<file path="config.mk">
export PLATFORM = ihp-sg13g2
export DESIGN_NAME = debug_unit
export DESIGN_NICKNAME = d
export VERILOG_FILES = /design/src/rtl/debug_unit_pkg.sv /design/src/rtl/du_word_serializer.sv /design/src/rtl/debug_unit.sv
export SDC_FILE = /design/constraint.sdc
export NUM_CORES = 1
export LEC_CHECK = 0
export BUFFER_PORTS_ARGS = -buffer_cell sg13g2_buf_2
export CAP_MARGIN = 20
export CORE_MARGIN = 20
export CORE_UTILIZATION = 45
export CTS_BUF_LIST = sg13g2_buf_2 sg13g2_buf_4 sg13g2_buf_8
export DETAILED_ROUTE_END_ITERATION = 10
export GPL_TIMING_DRIVEN = 0
export PLACE_DENSITY = 0.74
export SLEW_MARGIN = 20
export SYNTH_ARGS = -nofsm -noshare
export SYNTH_HDL_FRONTEND = slang
export SYNTH_SLANG_ARGS = --single-unit
</file>
<file path="constraint.sdc">
create_clock -name i_clk -period 1.8 [get_ports i_clk]
set_input_delay 0.27 -clock i_clk [delete_from_list [all_inputs] [get_ports i_clk]]
set_output_delay 0.27 -clock i_clk [all_outputs]
set_load 0.01 [all_outputs]
</file>
<file path="src/rtl/debug_unit_pkg.sv">
// rtl/debug_unit_pkg.sv - command bytes and FSM state encoding for debug_unit
package debug_unit_pkg;

  localparam logic [7:0] CMD_LOAD = 8'h4C;
  localparam logic [7:0] CMD_RUN  = 8'h52;
  localparam logic [7:0] CMD_STEP = 8'h53;
  localparam logic [7:0] ACK      = 8'h4B;
  localparam logic [7:0] ERR      = 8'hEE;

  typedef enum logic [3:0] {
    IDLE,
    LD_COUNT,
    LD_BYTE,
    LD_WRITE,
    RESP,
    RUN,
    STEP,
    STEP_WAIT,
    D_ADDR,
    D_LATCH,
    D_SEND,
    D_STATUS
  } state_t;

endpackage

</file>
<file path="src/rtl/du_word_serializer.sv">
// rtl/du_word_serializer.sv - sends a 32-bit word MSB first (or one byte) over valid/ready
module du_word_serializer (
  input  logic        i_clk,
  input  logic        i_reset,
  input  logic        i_start,
  input  logic        i_single,
  input  logic [31:0] i_word,
  output logic [7:0]  o_tx_data,
  output logic        o_tx_valid,
  input  logic        i_tx_ready,
  output logic        o_done
);

  logic [23:0] rest;
  logic [2:0]  left;

  // o_done marks the cycle in which the final byte is accepted
  assign o_done = o_tx_valid && i_tx_ready && (left == 3'd1);

  always_ff @(posedge i_clk or negedge i_reset) begin
    if (!i_reset) begin
      o_tx_data  <= '0;
      o_tx_valid <= 1'b0;
      rest       <= '0;
      left       <= '0;
    end else if (i_start) begin
      o_tx_valid <= 1'b1;
      if (i_single) begin
        o_tx_data <= i_word[7:0];
        rest      <= '0;
        left      <= 3'd1;
      end else begin
        o_tx_data <= i_word[31:24];
        rest      <= i_word[23:0];
        left      <= 3'd4;
      end
    end else if (o_tx_valid && i_tx_ready) begin
      if (left == 3'd1) begin
        o_tx_valid <= 1'b0;
        left       <= '0;
      end else begin
        o_tx_data <= rest[23:16];
        rest      <= {rest[15:0], 8'h00};
        left      <= left - 3'd1;
      end
    end
  end

endmodule

</file>
<file path="src/rtl/debug_unit.sv">
// rtl/debug_unit.sv - UART-side debug controller: program load, run/step, register and memory dump
module debug_unit
  import debug_unit_pkg::*;
#(
  parameter int NB_REG      = 32,
  parameter int NB_BYTE     = 8,
  parameter int N_REGS      = 32,
  parameter int N_MEM_WORDS = 32,
  parameter int MAX_INST    = 128
) (
  input  logic               i_clk,
  input  logic               i_reset,
  input  logic [NB_BYTE-1:0] i_rx_data,
  input  logic               i_rx_valid,
  output logic [NB_BYTE-1:0] o_tx_data,
  output logic               o_tx_valid,
  input  logic               i_tx_ready,
  output logic               o_dunit_clk_en,
  output logic               o_dunit_reset_pc,
  output logic               o_dunit_w_mem,
  output logic [NB_REG-1:0]  o_dunit_addr,
  output logic [NB_REG-1:0]  o_dunit_data,
  input  logic [NB_REG-1:0]  i_dunit_reg,
  input  logic [NB_REG-1:0]  i_dunit_mem_data,
  input  logic               i_halt,
  output logic               o_busy
);

  localparam logic [7:0] N_REGS_B = 8'(N_REGS);
  localparam logic [7:0] LAST_IDX = 8'(N_REGS + N_MEM_WORDS - 1);
  localparam logic [7:0] MAX_B    = 8'(MAX_INST);

  state_t      state, state_nx;
  logic        halted;
  logic [7:0]  ld_cnt, ld_idx, d_idx;
  logic [1:0]  byte_cnt;
  logic [31:0] ld_word;
  logic [NB_REG-1:0] addr_q;
  logic        reset_pc_q;
  logic        ser_start, ser_single, ser_done;
  logic [31:0] ser_word;
  logic [7:0]  ld_idx_nx, d_idx_nx;

  assign ld_idx_nx = 8'(ld_idx + 8'd1);
  assign d_idx_nx  = 8'(d_idx + 8'd1);

  // Dump walks register indices first, then data-memory byte addresses
  function automatic logic [NB_REG-1:0] dump_addr(input logic [7:0] k);
    if (k < N_REGS_B) return NB_REG'(k);
    return NB_REG'({8'(k - N_REGS_B), 2'b00});
  endfunction

  assign o_dunit_clk_en   = ((state == RUN) && !i_halt) || (state == STEP);
  assign o_dunit_reset_pc = reset_pc_q;
  assign o_dunit_w_mem    = (state == LD_WRITE);
  assign o_dunit_addr     = addr_q;
  assign o_dunit_data     = ld_word;
  assign o_busy           = (state != IDLE);

  always_ff @(posedge i_clk or negedge i_reset) begin
    if (!i_reset) begin
      state      <= IDLE;
      halted     <= 1'b0;
      ld_cnt     <= '0;
      ld_idx     <= '0;
      d_idx      <= '0;
      byte_cnt   <= '0;
      ld_word    <= '0;
      addr_q     <= '0;
      reset_pc_q <= 1'b0;
    end else begin
      state      <= state_nx;
      reset_pc_q <= (state == IDLE) && i_rx_valid && (i_rx_data == CMD_LOAD);
      case (state)
        IDLE: if (i_rx_valid) begin
          if (i_rx_data == CMD_LOAD) halted <= 1'b0;
          if (i_rx_data == CMD_RUN && i_halt) halted <= 1'b1;
          if (i_rx_data == CMD_RUN || i_rx_data == CMD_STEP) begin
            d_idx  <= '0;
            addr_q <= '0;
          end
        end
        LD_COUNT: if (i_rx_valid) begin
          ld_cnt   <= i_rx_data;
          ld_idx   <= '0;
          byte_cnt <= '0;
        end
        LD_BYTE: if (i_rx_valid) begin
          ld_word  <= {ld_word[23:0], i_rx_data};
          byte_cnt <= byte_cnt + 2'd1;
          if (byte_cnt == 2'd3) addr_q <= NB_REG'({ld_idx, 2'b00});
        end
        LD_WRITE: begin
          ld_idx   <= ld_idx_nx;
          byte_cnt <= '0;
          // a byte landing during the write cycle starts the next word
          if (i_rx_valid && ld_idx_nx != ld_cnt) begin
            ld_word  <= {ld_word[23:0], i_rx_data};
            byte_cnt <= 2'd1;
          end
        end
        RUN, STEP_WAIT: if (i_halt) halted <= 1'b1;
        D_SEND: if (ser_done && d_idx != LAST_IDX) begin
          d_idx  <= d_idx_nx;
          addr_q <= dump_addr(d_idx_nx);
        end
        default: ;
      endcase
    end
  end

  always_comb begin
    state_nx   = state;
    ser_start  = 1'b0;
    ser_single = 1'b0;
    ser_word   = '0;
    case (state)
      IDLE: if (i_rx_valid) begin
        case (i_rx_data)
          CMD_LOAD: state_nx = LD_COUNT;
          CMD_RUN:  state_nx = (halted || i_halt) ? D_ADDR : RUN;
          CMD_STEP: state_nx = halted ? D_ADDR : STEP;
          default:  state_nx = IDLE;
        endcase
      end
      LD_COUNT: if (i_rx_valid) begin
        if (i_rx_data == 8'd0 || i_rx_data > MAX_B) begin
          ser_start  = 1'b1;
          ser_single = 1'b1;
          ser_word   = {24'd0, (i_rx_data == 8'd0) ? ACK : ERR};
          state_nx   = RESP;
        end else begin
          state_nx = LD_BYTE;
        end
      end
      LD_BYTE: if (i_rx_valid && byte_cnt == 2'd3) state_nx = LD_WRITE;
      LD_WRITE: begin
        if (ld_idx_nx == ld_cnt) begin
          ser_start  = 1'b1;
          ser_single = 1'b1;
          ser_word   = {24'd0, ACK};
          state_nx   = RESP;
        end else begin
          state_nx = LD_BYTE;
        end
      end
      RESP:      if (ser_done) state_nx = IDLE;
      RUN:       if (i_halt) state_nx = D_ADDR;
      STEP:      state_nx = STEP_WAIT;
      STEP_WAIT: state_nx = D_ADDR;
      D_ADDR:    state_nx = D_LATCH;
      D_LATCH: begin
        ser_start = 1'b1;
        ser_word  = (d_idx < N_REGS_B) ? i_dunit_reg : i_dunit_mem_data;
        state_nx  = D_SEND;
      end
      D_SEND: if (ser_done) state_nx = (d_idx == LAST_IDX) ? D_STATUS : D_ADDR;
      D_STATUS: begin
        ser_start  = 1'b1;
        ser_single = 1'b1;
        ser_word   = {31'd0, halted};
        state_nx   = RESP;
      end
      default: state_nx = IDLE;
    endcase
  end

  du_word_serializer u_ser (
    .i_clk      (i_clk),
    .i_reset    (i_reset),
    .i_start    (ser_start),
    .i_single   (ser_single),
    .i_word     (ser_word),
    .o_tx_data  (o_tx_data),
    .o_tx_valid (o_tx_valid),
    .i_tx_ready (i_tx_ready),
    .o_done     (ser_done)
  );

endmodule

</file>
==> results.toml, run 1 <==
[clock_tree]
htreeDepth = 4
root_buffer = "buf_8"
clkLatencyLatePin_ns = 0.24
clockBufferDepth = 2
clkTransAtPathRegs_ns = 0.03
cts_tree = "done"
cts_sinks = 110
cts_made_buffers = 17

[synthesis]
yosysUniqueCellTypes = 33
mappedNetlistArea_um2 = 11300
ys_ff_latch = 110
synth_flop_cell = "dfrbpq_1"
yosysWarnings = 1
netlist_instances = 693
syn_area_per_cell_um2 = 16.3
seq_area_frac_synth_pct = 47.8

[drt]
first_pass_iters = 4
drt_iter0_drc = 328
vias = 5655
wl_per_cell_um = 27.0
drtAntennaViolNets = 0
drc = 0
viasPerCell = 6.03
drt_wl_total_um = 25300

[min_path]
hold_path.class = "in2reg"
min_to = "u_ser.rest[2]"
min_from = "i_dunit_mem_data[2]"
worstHoldPathCells = 3

[setup_path]
cp_max_fo = 8
end_kind = "flip-flop"
critical_path_arrival_ns = 1.83
worstReg2RegStart = "ld_idx[1]"
cp-startpoint = "ld_idx[1]"
worstPathRequired_ns = 1.91
reg2reg_depth = 12
start_kind = "flip-flop"
worstSetupPathType = "reg2reg"
reg2reg_to = "u_ser.rest[19]"
ff2ff_setup_slack_ns = 0.08

[floorplanning]
start_util_pct = 46.1
taps = 0
num_rows = 41
die_h_um = 198
dieArea_um2 = 39300
fp.dieW_um = 198
io_pins = 154
core_area_um2 = 24500

[global_route]
grt_antenna_before_repair = 0
grt_pass1_wl_um = 39100
grt_pass1_vias = 5806
grt_max_degree = 17
grt_usage_pct = 8.68
overflow = 0

[placed_design]
io_buffer_count = 130
hpwl_um = 20200
place_congestion = 0.604

[cells_and_area]
postLayoutCoreUtil_pct = 56.1
fin_nets = 1015
drive_gt1_share_pct = 22.8
antennaDiodeCount = 0
area_delta_synth_final_pct = 21.8
final_cell_mix = "166 x buf_2, 110 x dfrbpq_1, 98 x buf_1, 87 x o21ai_1"
layout_commonest_cell = "buf_2"

[run_status]
violations = "fanout limit"
status = "complete, but fails checks"

[pwr]
p_per_area_nw_per_um2 = 724
power.leakage_nw = 748
ir_drop_v = 0.0135
finalPower_w = 0.00995

[sta]
finalSetupTns_ns = 0
tightest_slew_ns = 0.496
fmax_mhz = 582
post-route-period-util_pct = 95.4
final_hold_viol_count = 0
drv_slew = 0
fin_crit_ns = 1.72
timing.hold.ws_ns = 0.238
relSlewSlack_pct = 80.2
setup_viol = 0
fanout_violations = 1
finClkSkew_ns = 0.00845

[job]
cap_violations = 0
-- final cells by class --
cell class,instances,area (um^2)
inverter,41,223
fill,1376,10700
timing repair buffer,207,1900
buffer,78,708
sequential,110,5390
clock inverter,2,10.9
multi-input combinational,461,4950
tie,22,160
clock buffer,17,401
-- power by group --
| group | total, W | internal, W | switching [W] |
|---|---|---|---|
| Sequential | 0.00504 | 0.00466 | 0.000382 |
| Clock | 0.00127 | 0.000693 | 0.000581 |
| Combinational | 0.00363 | 0.00183 | 0.00180 |
-- flip-flops by register name, indices dropped and copies added, names as in the netlist --
signal	flops
d_idx	8
u_ser.o_tx_valid	1
u_ser.o_tx_data	8
u_ser.left	3
byte_cnt	2
ld_cnt	8
o_dunit_data	32
state	4
halted	1
o_dunit_reset_pc	1
o_dunit_addr	10
u_ser.rest	24
ld_idx	8
-- cell usage after synthesis (16+ instances only) --
cell type	instances	area, um^2
a22oi_1	30	325
buf_2	24	218
inv_1	41	223
mux2_1	73	1320
nor3_1	18	163
nor2_1	25	181
nand2b_1	16	145
nand3_1	17	154
and2_1	17	154
o21ai_1	87	789
dfrbpq_1	110	5390
nand2_1	73	530
a21oi_1	35	318
buf_1	46	334
-- layer usage --
metal	up-vias	wire length, um	track usage, %
Metal1	2917	-	-
Metal2	2621	13100	21.2
Metal3	117	11600	14.3
Metal4	0	562	0
Metal5	-	0	0
-- metrics by stage --
| stage | area [um^2] | instances | setup WS (ns) |
|---|---|---|---|
| after floorplan | 11400 | 714 | 0.222 |
| after global placement | 12600 | 844 | -0.108 |
| after detailed placement | 13000 | 897 | -0.400 |
| after CTS | 13600 | 924 | 0.00822 |
| after global routing | 13700 | 938 | -0.000858 |
| final | 13700 | 938 | 0.0822 |
-- worst max-delay path, stage by stage (launching register included) --
cell and delay [ns]:
dfrbpq_1 0.19, buf_8 0.07, buf_8 0.07, and3_2 0.15, and3_2 0.17, mux2_1 0.19, a221oi_1 0.16, buf_2 0.13
a21oi_2 0.12, buf_8 0.11, buf_4 0.09, o21ai_1 0.06, a22oi_1 0.07
-- worst max-delay path by stage --
stage / endpoint / slack, ns / cells after the start
2_1_floorplan: u_ser.o_tx_data[2] / 0.22 / 11
3_3_place_gp: u_ser.rest[20] / -0.11 / 1
3_5_place_dp: u_ser.rest[19] / -0.40 / 13
4_1_cts: u_ser.left[2] / 0.008 / 13
5_1_grt: o_dunit_data[18] / -0.0009 / 13
6_report: u_ser.rest[19] / 0.08 / 12
-- cell families after synthesis --
family          synth area share (%)
other cells                   0.0643
buf+inv                         8.48
simple gates                    16.3
compound gates                  14.5
xor+xnor                        1.16
mux                             11.7
flops                           47.8
-- timing repair --
action / CTS / global route
endpoints found under the setup margin: 71 / 65
setup buffers: 9 / 16
gates cloned: 0 / 0
resized for setup: 29 / 14
hold buffers: 0 / 0
pin swaps: 4 / 6
Note: power is estimated with default switching activity, not from simulation.
==> run 2: changes to the inputs <==
--- a/config.mk
+++ b/config.mk
@@ -7,12 +7,11 @@
 export LEC_CHECK = 0
 export BUFFER_PORTS_ARGS = -buffer_cell sg13g2_buf_2
 export CAP_MARGIN = 20
-export CORE_MARGIN = 20
-export CORE_UTILIZATION = 45
+export CORE_UTILIZATION = 56
 export CTS_BUF_LIST = sg13g2_buf_2 sg13g2_buf_4 sg13g2_buf_8
 export DETAILED_ROUTE_END_ITERATION = 10
 export GPL_TIMING_DRIVEN = 0
-export PLACE_DENSITY = 0.74
+export PLACE_DENSITY = 0.88
 export SLEW_MARGIN = 20
 export SYNTH_ARGS = -nofsm -noshare
 export SYNTH_HDL_FRONTEND = slang
==> constraint.sdc (replaced) <==
create_clock -name i_clk -period 1.8 [get_ports i_clk]
set_input_delay 0.09 -clock i_clk [delete_from_list [all_inputs] [get_ports i_clk]]
set_output_delay 0.09 -clock i_clk [all_outputs]
set_load 0.01 [all_outputs]
==> run 2 against run 1 <==
The run still ends with fanout limit unresolved. Largest power group unchanged. Global-route usage up 2.2 points. Routed wire length down 0.18%. Register-to-register slack worse by 0.03 ns. Worst setup slack worse by 0.026 ns.
==> results.toml, run 2 (synthesis gave the netlist of run 1 again) <==
[run_status]
status = "complete, but fails checks"
violations = "fanout limit"

[clock_tree]
clockBufferDepth = 2
root_buffer = "buf_8"
cts_sinks = 110
cts_made_buffers = 17
cts_tree = "done"
clkTransAtPathRegs_ns = 0.04
clkLatencyLatePin_ns = 0.23
htreeDepth = 4

[floorplanning]
io_pins = 154
taps = 0
dieArea_um2 = 31300
core_area_um2 = 19800
die_h_um = 177
num_rows = 37
start_util_pct = 57.0
fp.dieW_um = 177

[pwr]
ir_drop_v = 0.0197
p_per_area_nw_per_um2 = 728
power.leakage_nw = 475

[drt]
vias = 5896
metal3_length_um = 11400
drtAntennaViolNets = 0
drt_iter0_drc = 465
viasPerCell = 6.23
wl_metal2_um = 12500
top_layer = "Metal4"
drc = 0
dr_wl_metal4_um = 1400
drt_wl_total_um = 25300
first_pass_iters = 4
wl_per_cell_um = 26.7

[cells_and_area]
fill_cells = 883
postLayoutCoreUtil_pct = 69.8
layout_commonest_cell = "buf_2"
final_cell_mix = "166 x buf_2, 108 x buf_1, 108 x dfrbpq_1, 87 x o21ai_1"
drive_gt1_share_pct = 22.7
antennaDiodeCount = 0
largest_reg_flops = 32
design_area_um2 = 13800
fin_nets = 1023
area_delta_synth_final_pct = 22.6

[placed_design]
placed_cell_area_um2 = 13000
hpwl_um = 19800
io_buffer_count = 130
place_congestion = 0.569

[setup_path]
cp_max_fo = 8
start_kind = "flip-flop"
end_kind = "flip-flop"
critical_path_arrival_ns = 1.84
worstSetupPathType = "reg2reg"
cpMaxStageDelayCell = "mux2_1"
crit_chain = "buf_8, buf_8, and3_2, and3_2, mux2_1, a221oi_1, buf_2, a21oi_2, buf_1, buf_2, buf_4, a22oi_1"
critPathMaxStageDelay_ns = 0.20
worstPathRequired_ns = 1.90
reg2reg_depth = 12

[sta]
setup_viol = 0
fmax_mhz = 574
fin_crit_ns = 1.74
final_hold_viol_count = 0
relSlewSlack_pct = 81.3
drv_slew = 0
finalSetupTns_ns = 0
fanout_violations = 1
post-route-period-util_pct = 96.9
tightest_slew_ns = 0.469
grt_setup_unrepaired = "true"
timing.hold.ws_ns = 0.0654
finClkSkew_ns = 0.00558

[global_route]
grt_pass1_wl_um = 39300
grt_max_degree = 17
overflow = 0
grt_usage_pct = 10.8
grt_antenna_before_repair = 0
grt_pass1_vias = 5888

[min_path]
worstHoldPathCells = 3
hold_path.class = "in2reg"

[job]
cap_violations = 0
-- run 2: changes by cell type in the layout (fill, tap and decap cells not counted) --
cell      previous run  this run
buf_4               12         6
nor3_1              18        17
buf_1               98       108
buf_8               26        30
nor3_2               1         2
dfrbpq_1           110       108
dfrbpq_2             0         2
-- run 2: per-layer routing --
metal | vias to the layer above | global-route usage (%)
Metal2 | 2705 | 27.3
Metal4 | 0 | 0.0578
Metal1 | 2944 | -
Metal5 | - | 0
Metal3 | 247 | 17.1
-- run 2: what timing repair did --
| item | 4_1_cts | 5_1_grt |
|---|---|---|
| setup endpoints to repair | 71 | 75 |
| pin swaps | 7 | 7 |
| setup buffers | 13 | 19 |
| hold buffers | 0 | 0 |
| gates resized for setup | 34 | 16 |
-- run 2: final timing paths --
path                                      from                 end  slack (ns)
max                                  ld_idx[1]  u_ser.o_tx_data[7]        0.06
min                        i_dunit_mem_data[2]       u_ser.rest[2]        0.07
max reg2reg                          ld_idx[1]  u_ser.o_tx_data[7]        0.06
min reg2reg                    o_dunit_addr[7]     o_dunit_addr[7]        0.28
max in group asynchronous              i_reset  u_ser.o_tx_data[0]        0.80
min in group asynchronous              i_reset      u_ser.rest[23]        0.38
-- run 2: metrics by stage --
step / total power (W) / setup slack (ns) / std cells
finish: 0.0101 / 0.0567 / 946
global placement: 0.00824 / 0.00461 / 844
CTS: 0.00996 / 0.00796 / 928
floorplan: 0.00727 / 0.222 / 714
global route: 0.0106 / -0.0954 / 946
detailed placement: 0.00851 / -0.403 / 897
-- run 2: critical path, delay by kind of cell (launching register included) --
family,cells,cell delay (ns)
flops,1,0.19
simple gates,2,0.33
buf+inv,6,0.53
compound gates,3,0.35
mux,1,0.20
-- run 2: final cells by class --
class / count / area [um^2] / area share, %
inverters: 41 / 223 / 1.61
plain buffers: 78 / 749 / 5.42
flip-flops and latches: 110 / 5390 / 39.0
clock buffers: 17 / 401 / 2.90
multi-input cells: 461 / 4960 / 35.9
clock inverters: 2 / 10.9 / 0.0787
tie cells: 22 / 160 / 1.15
repair buffers: 215 / 1930 / 14.0
-- run 2: where the power goes --
group	internal, W	total, W	switching, W
clock	0.000693	0.00129	0.000599
combinational	0.00186	0.00371	0.00185
sequential	0.00466	0.00507	0.000404
total	0.00721	0.0101	0.00285
==> run 3: changes to the inputs <==
--- a/config.mk
+++ b/config.mk
@@ -7,12 +7,11 @@
 export LEC_CHECK = 0
 export BUFFER_PORTS_ARGS = -buffer_cell sg13g2_buf_2
 export CAP_MARGIN = 20
-export CORE_UTILIZATION = 56
+export CORE_UTILIZATION = 35
 export CTS_BUF_LIST = sg13g2_buf_2 sg13g2_buf_4 sg13g2_buf_8
 export DETAILED_ROUTE_END_ITERATION = 10
 export GPL_TIMING_DRIVEN = 0
-export PLACE_DENSITY = 0.88
-export SLEW_MARGIN = 20
+export PLACE_DENSITY = 0.61
 export SYNTH_ARGS = -nofsm -noshare
 export SYNTH_HDL_FRONTEND = slang
 export SYNTH_SLANG_ARGS = --single-unit
==> run 3 against run 2 <==
The flow still finishes with violations (fanout limit). Cell count is 0.11% lower. Combinational power is essentially flat. Utilization is 26 points lower. Total power down 0.64%. Register-to-register slack better by 0.03 ns. Largest cell class unchanged. Critical path type unchanged. Final area decreased by 0.24%. Highest routed layer unchanged.
==> results.toml, run 3 (synthesis gave the netlist of run 1 again) <==
[run_status]
status = "complete, but fails checks"
violations = "fanout limit"

[clock_tree]
clkTransAtPathRegs_ns = 0.03
htreeDepth = 4
clkLatencyLatePin_ns = 0.24
root_buffer = "buf_8"
cts_made_buffers = 17
cts_sinks = 110
cts_tree = "done"
clockBufferDepth = 2

[drt]
wl_per_cell_um = 27.9
first_pass_iters = 4
viasPerCell = 5.87
drtAntennaViolNets = 0
drt_wl_total_um = 26400
drt_iter0_drc = 260
drc = 0
vias = 5547

[pwr]
ir_drop_v = 0.0164
switching_power_w = 0.00279
switching_share_pct = 27.9
p_per_area_nw_per_um2 = 725
intPower_w = 0.00722
comb_power_share_pct = 36.8
power.leakage_nw = 1210
p_clk_share_pct = 12.9
pwr-share-seq_pct = 50.3

[global_route]
grt_busiest_layer = "Metal2"
grt_pass1_vias = 5834
grt_antenna_before_repair = 0
metal2_usage_pct = 18.1
overflow = 0
grt_usage_pct = 7.64
grt_pass1_wl_um = 40100
grt_util_metal3_pct = 12.9
grt_max_degree = 17
use_metal4_pct = 0

[sta]
tightest_slew_ns = 0.484
fin_crit_ns = 1.71
finClkSkew_ns = 0.00762
final_hold_viol_count = 0
fin_ws_ns = 0.0910
post-route-period-util_pct = 94.9
drv_slew = 0
setup_viol = 0
fanout_violations = 1
fmax_mhz = 585
relSlewSlack_pct = 80.7

[setup_path]
cp-startpoint = "ld_idx[1]"
critPathMaxStageDelay_ns = 0.20
worstSetupPathType = "reg2reg"
ff2ff_setup_slack_ns = 0.09
worstReg2RegStart = "ld_idx[1]"
crit_chain = "buf_8, and3_2, and3_2, mux2_1, buf_1, a22oi_1, nand3_1, nand2_2, buf_4, buf_4, mux2_1"
critical_path_arrival_ns = 1.83
critPathBufInv = 4
cpMaxStageDelayCell = "dfrbpq_1"
cp_max_fo = 8
end_kind = "flip-flop"
start_kind = "flip-flop"
worstPathRequired_ns = 1.92
critPathTopFamily = "simple AND/OR/NAND/NOR gates"
reg2reg_depth = 11
reg2reg_to = "o_dunit_data[24]"

[cells_and_area]
area_delta_synth_final_pct = 22.3
final_cell_mix = "167 x buf_2, 110 x dfrbpq_1, 106 x buf_1, 87 x o21ai_1"
postLayoutCoreUtil_pct = 43.4
fin_nets = 1022
largest_reg_flops = 32
layout_commonest_cell = "buf_2"
antennaDiodeCount = 0
design_area_um2 = 13800
drive_gt1_share_pct = 22.6

[floorplanning]
core_area_um2 = 31800
num_rows = 47
dieArea_um2 = 46000
taps = 0
die_h_um = 215
start_util_pct = 35.5
fp.dieW_um = 215
io_pins = 154

[placed_design]
placed_cell_area_um2 = 13000
dp_slack_ns = -0.433
io_buffer_count = 130
place_congestion = 0.559
hpwl_um = 20900

[min_path]
min_from = "i_dunit_mem_data[0]"
min_to = "u_ser.rest[0]"
hold_path.class = "in2reg"
worstHoldPathCells = 3

[job]
cap_violations = 0
==> run 3: stage by stage <==
stage	power, W	hold WS, ns	TNS [ns]	std cells
floorplan	0.00727	0.187	0	714
global placement	0.00834	0.274	-1.23	844
detailed placement	0.00851	0.278	-18.58	898
CTS	0.00997	0.0385	0	929
global route	0.0106	0.0330	-0.167	945
finish	0.0100	0.0637	0	945
==> run 3: worst max path at each step <==
stage,end,slack [ns],depth (start not counted)
2_1_floorplan,u_ser.o_tx_data[2],0.22,11
3_3_place_gp,u_ser.rest[22],-0.04,11
3_5_place_dp,u_ser.rest[22],-0.43,13
4_1_cts,u_ser.rest[22],0.00008,11
5_1_grt,o_dunit_data[24],-0.03,13
6_report,o_dunit_data[24],0.09,11
==> run 3: final cells by class <==
type	count	area, um^2
Buffer	77	693
Clock buffer	17	401
Clock inverter	2	10.9
Fill cell	1938	18000
Inverter	41	225
Multi-Input combinational cell	461	4950
Sequential cell	110	5390
Tie cell	22	160
Timing Repair Buffer	215	1970
==> run 3: metal layers <==
layer   part of all wire [%]  wire length, um
Metal2                    51            13500
Metal3                    46            12200
Metal4                   2.6              678
Metal5                     0                0
==> run 3: power by group through the flow <==
stage	clock network, W	logic [W]	registers [W]
detailed placement	0	0.00344	0.00507
global placement	0	0.00328	0.00506
finish	0.00129	0.00368	0.00503
CTS	0.00133	0.00361	0.00504
global route	0.00142	0.00406	0.00512
floorplan	0	0.00219	0.00508
==> run 3: repair_timing <==
item / 4_1_cts / 5_1_grt
gates resized for setup: 29 / 19
pin swaps: 5 / 9
setup endpoints to repair: 71 / 65
setup buffers: 13 / 17
hold buffers: 0 / 0
==> run 3: tightest hold or removal path: cells and delay by family <==
kind            cells  cell delay (ns)
compound gates      2             0.12
buf+inv             1             0.06
